## src/rtl/wb_pkg.sv

```systemverilog
// wb_pkg: shared definitions for the write-back stage.
//   - rfmux encodings selecting the write-back source
//   - funct3 load codes used by the load extender
//   - bit positions inside the 8-bit WB control word
//   - FSM state type for the float-write hold logic
package wb_pkg;

    // Write-back source select (ctrl_wb[4:2])
    localparam logic [2:0] WB_ALU = 3'd0;
    localparam logic [2:0] WB_MDR = 3'd1;
    localparam logic [2:0] WB_PC4 = 3'd2;
    localparam logic [2:0] WB_CSR = 3'd3;
    localparam logic [2:0] WB_DR  = 3'd4;

    // Load funct3 codes
    localparam logic [2:0] F3_LB  = 3'd0;
    localparam logic [2:0] F3_LH  = 3'd1;
    localparam logic [2:0] F3_LW  = 3'd2;
    localparam logic [2:0] F3_LBU = 3'd4;
    localparam logic [2:0] F3_LHU = 3'd5;

    // ctrl_wb = {3'b000, rfmux[2:0], rfiwe, rffwe}
    localparam int CTRL_FWE    = 0;
    localparam int CTRL_IWE    = 1;
    localparam int CTRL_MUX_LO = 2;

    typedef enum logic {
        ST_PASS = 1'b0,  // output stage empty or completing this cycle
        ST_HOLD = 1'b1   // float write waiting for the float file
    } wb_state_t;

    function automatic logic [2:0] ctrl_rfmux(input logic [7:0] ctrl);
        return ctrl[CTRL_MUX_LO +: 3];
    endfunction

endpackage

```

## src/rtl/wb_unit_if.sv

```systemverilog
// wb_unit_if: bundles the MEM/WB slot inputs, the two register-file write
// ports, the forwarding tap and the retired-instruction count.
//   slave  : the write-back unit (consumes MEM/WB, drives write ports)
//   master : the pipeline/register-file side
interface wb_unit_if #(
    parameter int XLEN  = 32,
    parameter int CNT_W = 64
);
    // MEM/WB slot
    logic            in_valid;
    logic [31:0]     is_din;
    logic [XLEN-1:0] pc_din;
    logic [7:0]      ctrl_wb_din;
    logic [XLEN-1:0] alu_ans_din;
    logic [XLEN-1:0] mdr_din;
    logic [XLEN-1:0] csr_din;
    logic [XLEN-1:0] dr_din;
    logic            wb_stall;
    // Integer file write port
    logic            rf_i_we;
    logic [4:0]      rf_i_addr;
    logic [XLEN-1:0] rf_i_data;
    // Float file write port
    logic            rf_f_we;
    logic [4:0]      rf_f_addr;
    logic [XLEN-1:0] rf_f_data;
    logic            rf_f_ready;
    // Forwarding tap
    logic            fwd_valid;
    logic [4:0]      fwd_addr;
    logic [XLEN-1:0] fwd_data;
    // CSR-visible counter
    logic [CNT_W-1:0] instret;

    modport slave (
        input  in_valid, is_din, pc_din, ctrl_wb_din, alu_ans_din,
               mdr_din, csr_din, dr_din, rf_f_ready,
        output wb_stall, rf_i_we, rf_i_addr, rf_i_data,
               rf_f_we, rf_f_addr, rf_f_data,
               fwd_valid, fwd_addr, fwd_data, instret
    );

    modport master (
        output in_valid, is_din, pc_din, ctrl_wb_din, alu_ans_din,
               mdr_din, csr_din, dr_din, rf_f_ready,
        input  wb_stall, rf_i_we, rf_i_addr, rf_i_data,
               rf_f_we, rf_f_addr, rf_f_data,
               fwd_valid, fwd_addr, fwd_data, instret
    );
endinterface

```

## src/rtl/wb_unit_load_ext.sv

```systemverilog
// load_ext: combinational load extender.
//   mdr    : raw aligned memory word
//   offset : byte offset inside the word (alu_ans[1:0])
//   funct3 : load type
//   data   : extended result
// Halfwords use offset[1] only, so an odd offset silently picks the
// enclosing aligned halfword; misalignment is trapped elsewhere.
import wb_pkg::*;

module load_ext #(
    parameter int XLEN = 32
) (
    input  logic [XLEN-1:0] mdr,
    input  logic [1:0]      offset,
    input  logic [2:0]      funct3,
    output logic [XLEN-1:0] data
);
    logic [7:0]  byte_sel;
    logic [15:0] half_sel;

    always_comb begin
        case (offset)
            2'd0:    byte_sel = mdr[7:0];
            2'd1:    byte_sel = mdr[15:8];
            2'd2:    byte_sel = mdr[23:16];
            default: byte_sel = mdr[31:24];
        endcase
        half_sel = offset[1] ? mdr[31:16] : mdr[15:0];
    end

    always_comb begin
        data = mdr;
        case (funct3)
            F3_LB:   data = {{(XLEN-8){byte_sel[7]}}, byte_sel};
            F3_LH:   data = {{(XLEN-16){half_sel[15]}}, half_sel};
            F3_LW:   data = mdr;
            F3_LBU:  data = {{(XLEN-8){1'b0}}, byte_sel};
            F3_LHU:  data = {{(XLEN-16){1'b0}}, half_sel};
            default: data = mdr;
        endcase
    end
endmodule

```

## src/rtl/wb_unit.sv

```systemverilog
// wb_unit: write-back stage.
//   clk, rst : clock (rising edge), asynchronous active-high reset
//   bus      : wb_unit_if.slave -- MEM/WB slot in, integer/float write
//              ports out, forwarding tap, wb_stall, instret
// One register stage (the "output stage") sits between MEM/WB and the
// register files. Integer writes retire in one cycle; a float write is
// held in the output stage until the float file reports ready, stalling
// MEM/WB meanwhile.
import wb_pkg::*;

module wb_unit #(
    parameter int XLEN  = 32,
    parameter int CNT_W = 64
) (
    input  logic      clk,
    input  logic      rst,
    wb_unit_if.slave  bus
);
    wb_state_t state, state_nxt;

    logic [4:0]      in_rd;
    logic [2:0]      rfmux;
    logic            in_iwe, in_fwe;
    logic [XLEN-1:0] ld_val, sel_data;
    logic            stall, accept;

    logic            out_vld, out_iwe, out_fwe;
    logic [4:0]      out_rd;
    logic [XLEN-1:0] out_data;
    logic            f_pend;

    logic [CNT_W-1:0] instret_q;

    logic unused_bits;
    assign unused_bits = ^{bus.ctrl_wb_din[7:5], bus.is_din[31:15], bus.is_din[6:0]};

    assign in_rd  = bus.is_din[11:7];
    assign rfmux  = ctrl_rfmux(bus.ctrl_wb_din);
    assign in_iwe = bus.ctrl_wb_din[CTRL_IWE];
    assign in_fwe = bus.ctrl_wb_din[CTRL_FWE];

    load_ext #(.XLEN(XLEN)) u_load_ext (
        .mdr    (bus.mdr_din),
        .offset (bus.alu_ans_din[1:0]),
        .funct3 (bus.is_din[14:12]),
        .data   (ld_val)
    );

    always_comb begin
        sel_data = '0;
        case (rfmux)
            WB_ALU:  sel_data = bus.alu_ans_din;
            WB_MDR:  sel_data = ld_val;
            WB_PC4:  sel_data = bus.pc_din + XLEN'(4);
            WB_CSR:  sel_data = bus.csr_din;
            WB_DR:   sel_data = bus.dr_din;
            default: sel_data = '0;
        endcase
    end

    assign f_pend = out_vld & out_fwe;

    // FSM
    always_ff @(posedge clk or posedge rst) begin
        if (rst) state <= ST_PASS;
        else     state <= state_nxt;
    end

    // Stall follows rf_f_ready combinationally so MEM/WB is released the
    // same cycle the float file accepts the pending write.
    always_comb begin
        state_nxt = state;
        stall     = 1'b0;
        case (state)
            ST_PASS: begin
                if (f_pend && !bus.rf_f_ready) begin
                    state_nxt = ST_HOLD;
                    stall     = 1'b1;
                end
            end
            ST_HOLD: begin
                if (bus.rf_f_ready) state_nxt = ST_PASS;
                else                stall     = 1'b1;
            end
            default: state_nxt = ST_PASS;
        endcase
    end

    assign accept = bus.in_valid & ~stall;

    // Output stage: reloads every non-stalled cycle, so an integer write
    // is visible for exactly one cycle unless a float write holds it.
    always_ff @(posedge clk or posedge rst) begin
        if (rst) begin
            out_vld  <= 1'b0;
            out_iwe  <= 1'b0;
            out_fwe  <= 1'b0;
            out_rd   <= '0;
            out_data <= '0;
        end else if (!stall) begin
            out_vld  <= bus.in_valid;
            out_iwe  <= bus.in_valid & in_iwe & (in_rd != 5'd0);
            out_fwe  <= bus.in_valid & in_fwe;
            out_rd   <= in_rd;
            out_data <= sel_data;
        end
    end

    // A zeroed instruction word is a squashed slot and does not retire.
    always_ff @(posedge clk or posedge rst) begin
        if (rst)                               instret_q <= '0;
        else if (accept && bus.is_din != '0)   instret_q <= instret_q + CNT_W'(1);
    end

    assign bus.wb_stall  = stall;
    // The integer write fires only on the first output-stage cycle; HOLD
    // cycles after it must not repeat it.
    assign bus.rf_i_we   = out_vld & out_iwe & (state == ST_PASS);
    assign bus.rf_i_addr = out_rd;
    assign bus.rf_i_data = out_data;
    assign bus.rf_f_we   = f_pend;
    assign bus.rf_f_addr = out_rd;
    assign bus.rf_f_data = out_data;
    assign bus.fwd_valid = out_vld & (out_iwe | out_fwe);
    assign bus.fwd_addr  = out_rd;
    assign bus.fwd_data  = out_data;
    assign bus.instret   = instret_q;
endmodule
```

## src/flat_wrapper.sv

```systemverilog
// flat-port wrapper written by rule: the top's interface ports become plain ports
module wb_unit_flat 
#(
    parameter int XLEN  = 32,
    parameter int CNT_W = 64
)
  (clk, rst, bus_in_valid, bus_is_din, bus_pc_din, bus_ctrl_wb_din, bus_alu_ans_din, bus_mdr_din, bus_csr_din, bus_dr_din, bus_rf_f_ready, bus_wb_stall, bus_rf_i_we, bus_rf_i_addr, bus_rf_i_data, bus_rf_f_we, bus_rf_f_addr, bus_rf_f_data, bus_fwd_valid, bus_fwd_addr, bus_fwd_data, bus_instret);
  wb_unit_if #(.XLEN(XLEN), .CNT_W(CNT_W)) bus_i ();
  input  logic clk;
  input  logic rst;
  input wire logic [$bits(bus_i.in_valid)-1:0] bus_in_valid;
  input wire logic [$bits(bus_i.is_din)-1:0] bus_is_din;
  input wire logic [$bits(bus_i.pc_din)-1:0] bus_pc_din;
  input wire logic [$bits(bus_i.ctrl_wb_din)-1:0] bus_ctrl_wb_din;
  input wire logic [$bits(bus_i.alu_ans_din)-1:0] bus_alu_ans_din;
  input wire logic [$bits(bus_i.mdr_din)-1:0] bus_mdr_din;
  input wire logic [$bits(bus_i.csr_din)-1:0] bus_csr_din;
  input wire logic [$bits(bus_i.dr_din)-1:0] bus_dr_din;
  input wire logic [$bits(bus_i.rf_f_ready)-1:0] bus_rf_f_ready;
  output wire logic [$bits(bus_i.wb_stall)-1:0] bus_wb_stall;
  output wire logic [$bits(bus_i.rf_i_we)-1:0] bus_rf_i_we;
  output wire logic [$bits(bus_i.rf_i_addr)-1:0] bus_rf_i_addr;
  output wire logic [$bits(bus_i.rf_i_data)-1:0] bus_rf_i_data;
  output wire logic [$bits(bus_i.rf_f_we)-1:0] bus_rf_f_we;
  output wire logic [$bits(bus_i.rf_f_addr)-1:0] bus_rf_f_addr;
  output wire logic [$bits(bus_i.rf_f_data)-1:0] bus_rf_f_data;
  output wire logic [$bits(bus_i.fwd_valid)-1:0] bus_fwd_valid;
  output wire logic [$bits(bus_i.fwd_addr)-1:0] bus_fwd_addr;
  output wire logic [$bits(bus_i.fwd_data)-1:0] bus_fwd_data;
  output wire logic [$bits(bus_i.instret)-1:0] bus_instret;
  assign bus_i.in_valid = bus_in_valid;
  assign bus_i.is_din = bus_is_din;
  assign bus_i.pc_din = bus_pc_din;
  assign bus_i.ctrl_wb_din = bus_ctrl_wb_din;
  assign bus_i.alu_ans_din = bus_alu_ans_din;
  assign bus_i.mdr_din = bus_mdr_din;
  assign bus_i.csr_din = bus_csr_din;
  assign bus_i.dr_din = bus_dr_din;
  assign bus_i.rf_f_ready = bus_rf_f_ready;
  assign bus_wb_stall = bus_i.wb_stall;
  assign bus_rf_i_we = bus_i.rf_i_we;
  assign bus_rf_i_addr = bus_i.rf_i_addr;
  assign bus_rf_i_data = bus_i.rf_i_data;
  assign bus_rf_f_we = bus_i.rf_f_we;
  assign bus_rf_f_addr = bus_i.rf_f_addr;
  assign bus_rf_f_data = bus_i.rf_f_data;
  assign bus_fwd_valid = bus_i.fwd_valid;
  assign bus_fwd_addr = bus_i.fwd_addr;
  assign bus_fwd_data = bus_i.fwd_data;
  assign bus_instret = bus_i.instret;
  wb_unit #(.XLEN(XLEN), .CNT_W(CNT_W)) u_core (.clk(clk), .rst(rst), .bus(bus_i));
endmodule
```

## config.mk

```make
export PLATFORM = ihp-sg13g2
export DESIGN_NAME = wb_unit_flat
export DESIGN_NICKNAME = d
export VERILOG_FILES = /design/src/rtl/wb_pkg.sv /design/src/rtl/wb_unit_if.sv /design/src/rtl/wb_unit_load_ext.sv /design/src/rtl/wb_unit.sv /design/src/flat_wrapper.sv
export SDC_FILE = /design/constraint.sdc
export NUM_CORES = 1
export LEC_CHECK = 0
export ABC_CLOCK_PERIOD_IN_PS = 2300
export BUFFER_PORTS_ARGS = -buffer_cell sg13g2_buf_2
export CORE_MARGIN = 22
export CORE_UTILIZATION = 49
export CTS_CLUSTER_DIAMETER = 60
export DETAILED_ROUTE_END_ITERATION = 12
export PLACE_DENSITY_LB_ADDON = 0.3
export SYNTH_ARGS = -nofsm -noshare
export SYNTH_HDL_FRONTEND = slang
export SYNTH_SLANG_ARGS = --single-unit
```

## constraint.sdc

```tcl
create_clock -name clk -period 2.3 [get_ports clk]
set_input_delay 0.115 -clock clk [delete_from_list [all_inputs] [get_ports clk]]
set_output_delay 0.115 -clock clk [all_outputs]
set_load 0.01 [all_outputs]
```

# After elaboration in Yosys (flattened, before gate mapping)

Cells that the tools add are included.

Logic and storage cells: 44
Input port bits: 204
Register bits after elaboration: 105
Output and inout port bits: 179

Bitwise operators: 11
Reduce and logical (&&, ||, !) cells: 8
Muxes and demuxes: 7
Add/subtract/negate cells: 2
Equal/unequal tests: 9

Operators by type and width:

| kind                    | count |
|---|---|
| $pmux W32 S5            | 1 |
| $pmux W32 S4            | 1 |
| $add A64 B1 Y64 const B | 1 |
| $add A32 B3 Y32 const B | 1 |
| $reduce_bool A32 Y1     | 1 |
| $pmux W8 S3             | 1 |
| $mux W16                | 1 |
| $eq A3 B3 Y1 const B    | 3 |
| $and A1 B1 Y1           | 8 |
| $eq A3 B1 Y1 const B    | 2 |
| $eq A3 B2 Y1 const B    | 2 |
| $logic_not A3 Y1        | 2 |
| $reduce_bool A5 Y1      | 1 |
| $eq A2 B1 Y1 const B    | 1 |
| $eq A2 B2 Y1 const B    | 1 |
| $logic_and A1 B1 Y1     | 2 |
| $logic_not A2 Y1        | 1 |
| $mux W1                 | 2 |
| $not A1 Y1              | 2 |
| $pmux W1 S2             | 1 |
| $logic_not A1 Y1        | 1 |
| $or A1 B1 Y1            | 1 |

# Logic depth before layout (Yosys ltp)

Depth after elaboration: 7
Gate-level depth with buffers: 9
Gate-level depth less buffers: 7

# Modules after synthesis

A second synthesis with hierarchy kept.

Cell total of the unflattened synthesis: 862
Area total of the unflattened synthesis: 13,013.1 sq um

By module, submodules not included:

| module   | instances | cells an instance | area an instance (sq um) | seq. area each (sq um) |
|---|---|---|---|---|
| wb_unit  | 1         | 727               | 11,691.2                 | 5,143.8 |
| load_ext | 1         | 135               | 1,321.9                  | 0.0 |

# Worst setup path after synthesis

OpenSTA, ideal clock, no wires.

Path kind: reg-to-reg
Start: register u_core.instret_q[11] (netlist: u_core.bus.instret[11])
End: register u_core.instret_q[56] (netlist: u_core.bus.instret[56])
Data required time: 2.176 ns
Buffers on the path: 2
Path slack: 0.952 ns
Period minus slack after synthesis: 1.348 ns
Arrival: 1.224 ns
Setup time: 0.124 ns
Cell stages (with the launch flop): 9
Path through: dfrbpq_1 > buf_8 > nand4_1 > nor4_2 > and4_1 > nand2_2 > buf_4 > nor2_1 > xor2_1

Word-level cells in the longest chain between the ends: 1

RTL lines:

| item                   | line           | source |
|---|---|---|
| start, declared        | wb_unit.sv:32  | `logic [CNT_W-1:0] instret_q;` |
| start signal, assigned | wb_unit.sv:112 | `else if (accept && bus.is_din != '0) instret_q <= instret_q + CNT_W'(1);` |
| $add A64 B1 Y64        | wb_unit.sv:112 |  |

Every way passes these cells.
A chain may end at the register's enable or synchronous reset.

# Worst setup path in the final report

Start: register u_core.instret_q[12] (netlist: u_core.bus.instret[12])
End: register u_core.instret_q[59] (netlist: u_core.bus.instret[59])

Same word-level chain as after synthesis.

==> reports/metrics.csv <==
stage,metric,value,unit
critical_path,worstPathCellList,nand4_1 -> nor4_2 -> and4_1 -> nand2_2 -> buf_1 -> nor4_1 -> xnor2_1,
pwr,combPwrFrac,16.0,%
clocking,post_cts_resized,0,
synthesis,synthFlopType,dfrbpq_1,
synthesis,syn_nets,1049,
critical_path,setup.worst_path.class,reg -> reg,
clocking,clkSlewWorstSetupHoldPaths,0.03,ns
finish,area_delta_synth_final,31.47,%
finish,most-common-layout-cells,"382 x buf_2, 105 x dfrbpq_1, 73 x a22oi_1",
critical_path,r2r_end,u_core.bus.instret[59],
outcome,failed_checks,fanout limit,
sta,setup_ws,0.5234,ns
floorplanning,io_pins,383,
floorplanning,n_tap_cell,0,
critical_path,cp_data_required_time,2.47,ns
outcome,status,"complete, but fails checks",
finish,nNetsFinal,1399,
global_routing,grt_pass1_wl,54580,um
drt,via_per_inst,5.972,
clocking,tritoncts.num_buffers,17,
clocking,cts-root-buf,buf_8,
pwr,finalPower,5.145,mW
synthesis,syn_inst,845,
global_routing,grt_max_degree,17,
sta,fin_crit_sh,77.25,%
global_routing,grt_pass1_vias,7254,
global_routing,grtUsageTotal,11.93,%
drt,wl,38130,um
finish,drive_gt1_share,34.08,%
floorplanning,core_area,25300,um^2
drt,drc_errors,0,
sta,setup_tns,0,ns
pwr,p_leak,666.4,nW
place,post-dp-hpwl,32240,um
global_routing,overflow,0,
place,portBuffers,379,
clocking,cts_hold_buf,7,
synthesis,ys_seq_area_share,41.28,%
pwr,peakVddDrop,0.007448,V
floorplanning,die_h,203.5,um
drt,vias,7166,
worst_hold_path,hold_path.class,in -> reg,
sta,drv_slew,0,
critical_path,cp-endpoint,u_core.bus.instret[59],
drt,wl_metal3,17880,um
critical_path,crit_start,u_core.bus.instret[12],
pwr,sw_frac_of_total,20.54,%
clocking,cts_tree,built,
place,place_ws,0.5557,ns
finish,final_cells,1200,
sta,fmax,562.9,MHz
critical_path,crit_fanout,8,
finish,final_common_cell,buf_2,
synthesis,synth_cell_types,32,
drt,wl_metal4,1268,um
sta,layout_min_cycle_time,1.777,ns
global_routing,antenna_found_initial,0,
floorplanning,rows,42,
critical_path,max_stage_delay,0.28,ns
pwr,p_per_area,313.9,nW/um^2
place,gp_congestion,0.6744,
place,place_inst,1167,
pwr,p_switching,1.057,mW
floorplanning,die_x,203.5,um
critical_path,ff2ff_setup_slack,0.52,ns
flow_run,max_cap_viol_count,0,
synthesis,ys_warn_count,1,
drt,wirelength_metal2,18930,um
critical_path,critPathArrivalTime,1.94,ns
pwr,seq_power_share,53.3,%
critical_path,reg2reg_from,u_core.bus.instret[12],
sta,finalHoldViolations,0,
critical_path,startpoint_type,register,
sta,skew,0.02673,ns
sta,finalSetupViolCount,0,
critical_path,rr_worst_depth,7,
sta,rsz0062_at_grt,false,
clocking,clockBufferDepth,2,
pwr,internal-power,4.088,mW
clocking,clk_latency,0.31,ns
clocking,postCtsSetupBuffers,0,
drt,wl_per_cell,31.78,um
drt,drtIter0Drc,415,
pwr,power.share.clock,30.7,%
sta,drv_fanout,1,
clocking,cts.sinks,105,
finish,antennaDiodeCount,0,
synthesis,syn_area_per_cell,14.75,um^2
synthesis,syn_area,12460,um^2
sta,worst_pin_slew,0.6008,ns
drt,postRouteAntennaNets,0,
floorplanning,initial_core_util,49.27,%
synthesis,ys_ff_latch,105,
clocking,cts_max_level,4,
critical_path,slowest_stage,nor4_2,
critical_path,crit_path_end_kind,register,
sta,relSlewSlack,76.04,%
drt,detail_route.first_pass.iterations,4,
floorplanning,dieArea,41410,um^2
[routing by layer]
layer / GRT usage (%) / vias up / part of all wire (%)
Metal3: 19.84 / 207 / 47
Metal1: - / 3676 / -
Metal2: 28.80 / 3279 / 50
Metal4: 0.05346 / 4 / 3.3
Metal5: 0 / - / 0.14
[power by group through the flow]
stage               clock network, mW  registers [mW]  logic [mW]
global placement                    0            2.76       0.805
finish                           1.58            2.74       0.825
detailed placement                  0            2.76       0.817
CTS                              1.61            2.74       0.827
floorplan                           0            2.77       0.385
global route                     1.68            2.76       0.892
[worst max-delay path, delay by kind of cell, from the launching register on]
family | cells | cell delay [ns]
XOR/XNOR | 1 | 0.12
buffers and inverters | 1 | 0.19
flip-flops | 1 | 0.24
AND/OR/NAND/NOR | 5 | 1.07
[area by class of cell]
cell class / instances / area [um^2]
flip-flops and latches: 105 / 5144
multi-input cells: 563 / 6075
fillers: 1311 / 8912
clock inverters: 7 / 38.10
repair buffers: 460 / 4121
inverters: 48 / 261.3
clock buffers: 17 / 749.3
[synth_stat cells, drive strengths merged (12+ instances only)]
library cell	count	area share (%)
o21ai	45	3.3
dfrbpq	105	41
a22oi	73	6.4
nand3	38	2.8
xor2	30	3.5
a21oi	34	2.5
buf	129	7.9
nor3	31	2.6
and2	12	0.87
inv	48	2.1
nor4	15	1.5
xnor2	63	7.3
nand4	32	2.8
mux2	16	2.3
nor2	48	2.8
nand2	57	3.3
[how the worst min path moves through the flow]
stage	startpoint	endpoint	slack (ns)	cells past startpoint
2_1_floorplan	bus_in_valid	u_core.out_fwe	0.21	2
5_1_grt	bus_pc_din[31]	u_core.bus.fwd_data[31]	0.009	3
6_report	bus_pc_din[31]	u_core.bus.fwd_data[31]	0.05	3
4_1_cts	bus_in_valid	u_core.out_iwe	0.0006	3
3_5_place_dp	u_core.bus.instret[2]	u_core.bus.instret[2]	0.28	1
3_3_place_gp	u_core.bus.instret[63]	u_core.bus.instret[63]	0.27	1
[cell families (layout without fill, tap and decap cells)]
kind of cell,Yosys count,count (layout),synth area share (%)
compound gates,174,174,14.51
xor+xnor,93,93,10.83
buf+inv,177,532,10.00
flops,105,105,41.28
mux,16,16,2.329
simple gates,280,280,21.05
[through the flow]
| step | util (%) | hold WS, ns | cell area (um^2) |
|---|---|---|---|
| floorplan | - | 0.2138 | 12460 |
| detailed placement | 61.08 | 0.2793 | 15450 |
| global route | 64.77 | 0.009321 | 16390 |
| finish | 64.77 | 0.04624 | 16390 |
| CTS | 64.64 | 0.0005759 | 16360 |
| global placement | 61.08 | 0.2691 | 15450 |
[state kept, by name, indices dropped and copies added, names as in the netlist]
name,flops
u_core.bus.instret,64
u_core.bus.fwd_data,32
u_core.bus.fwd_addr,5
u_core.out_fwe,1
u_core.out_iwe,1
u_core.out_vld,1
u_core.state,1
(Power assumes the default switching activity.)
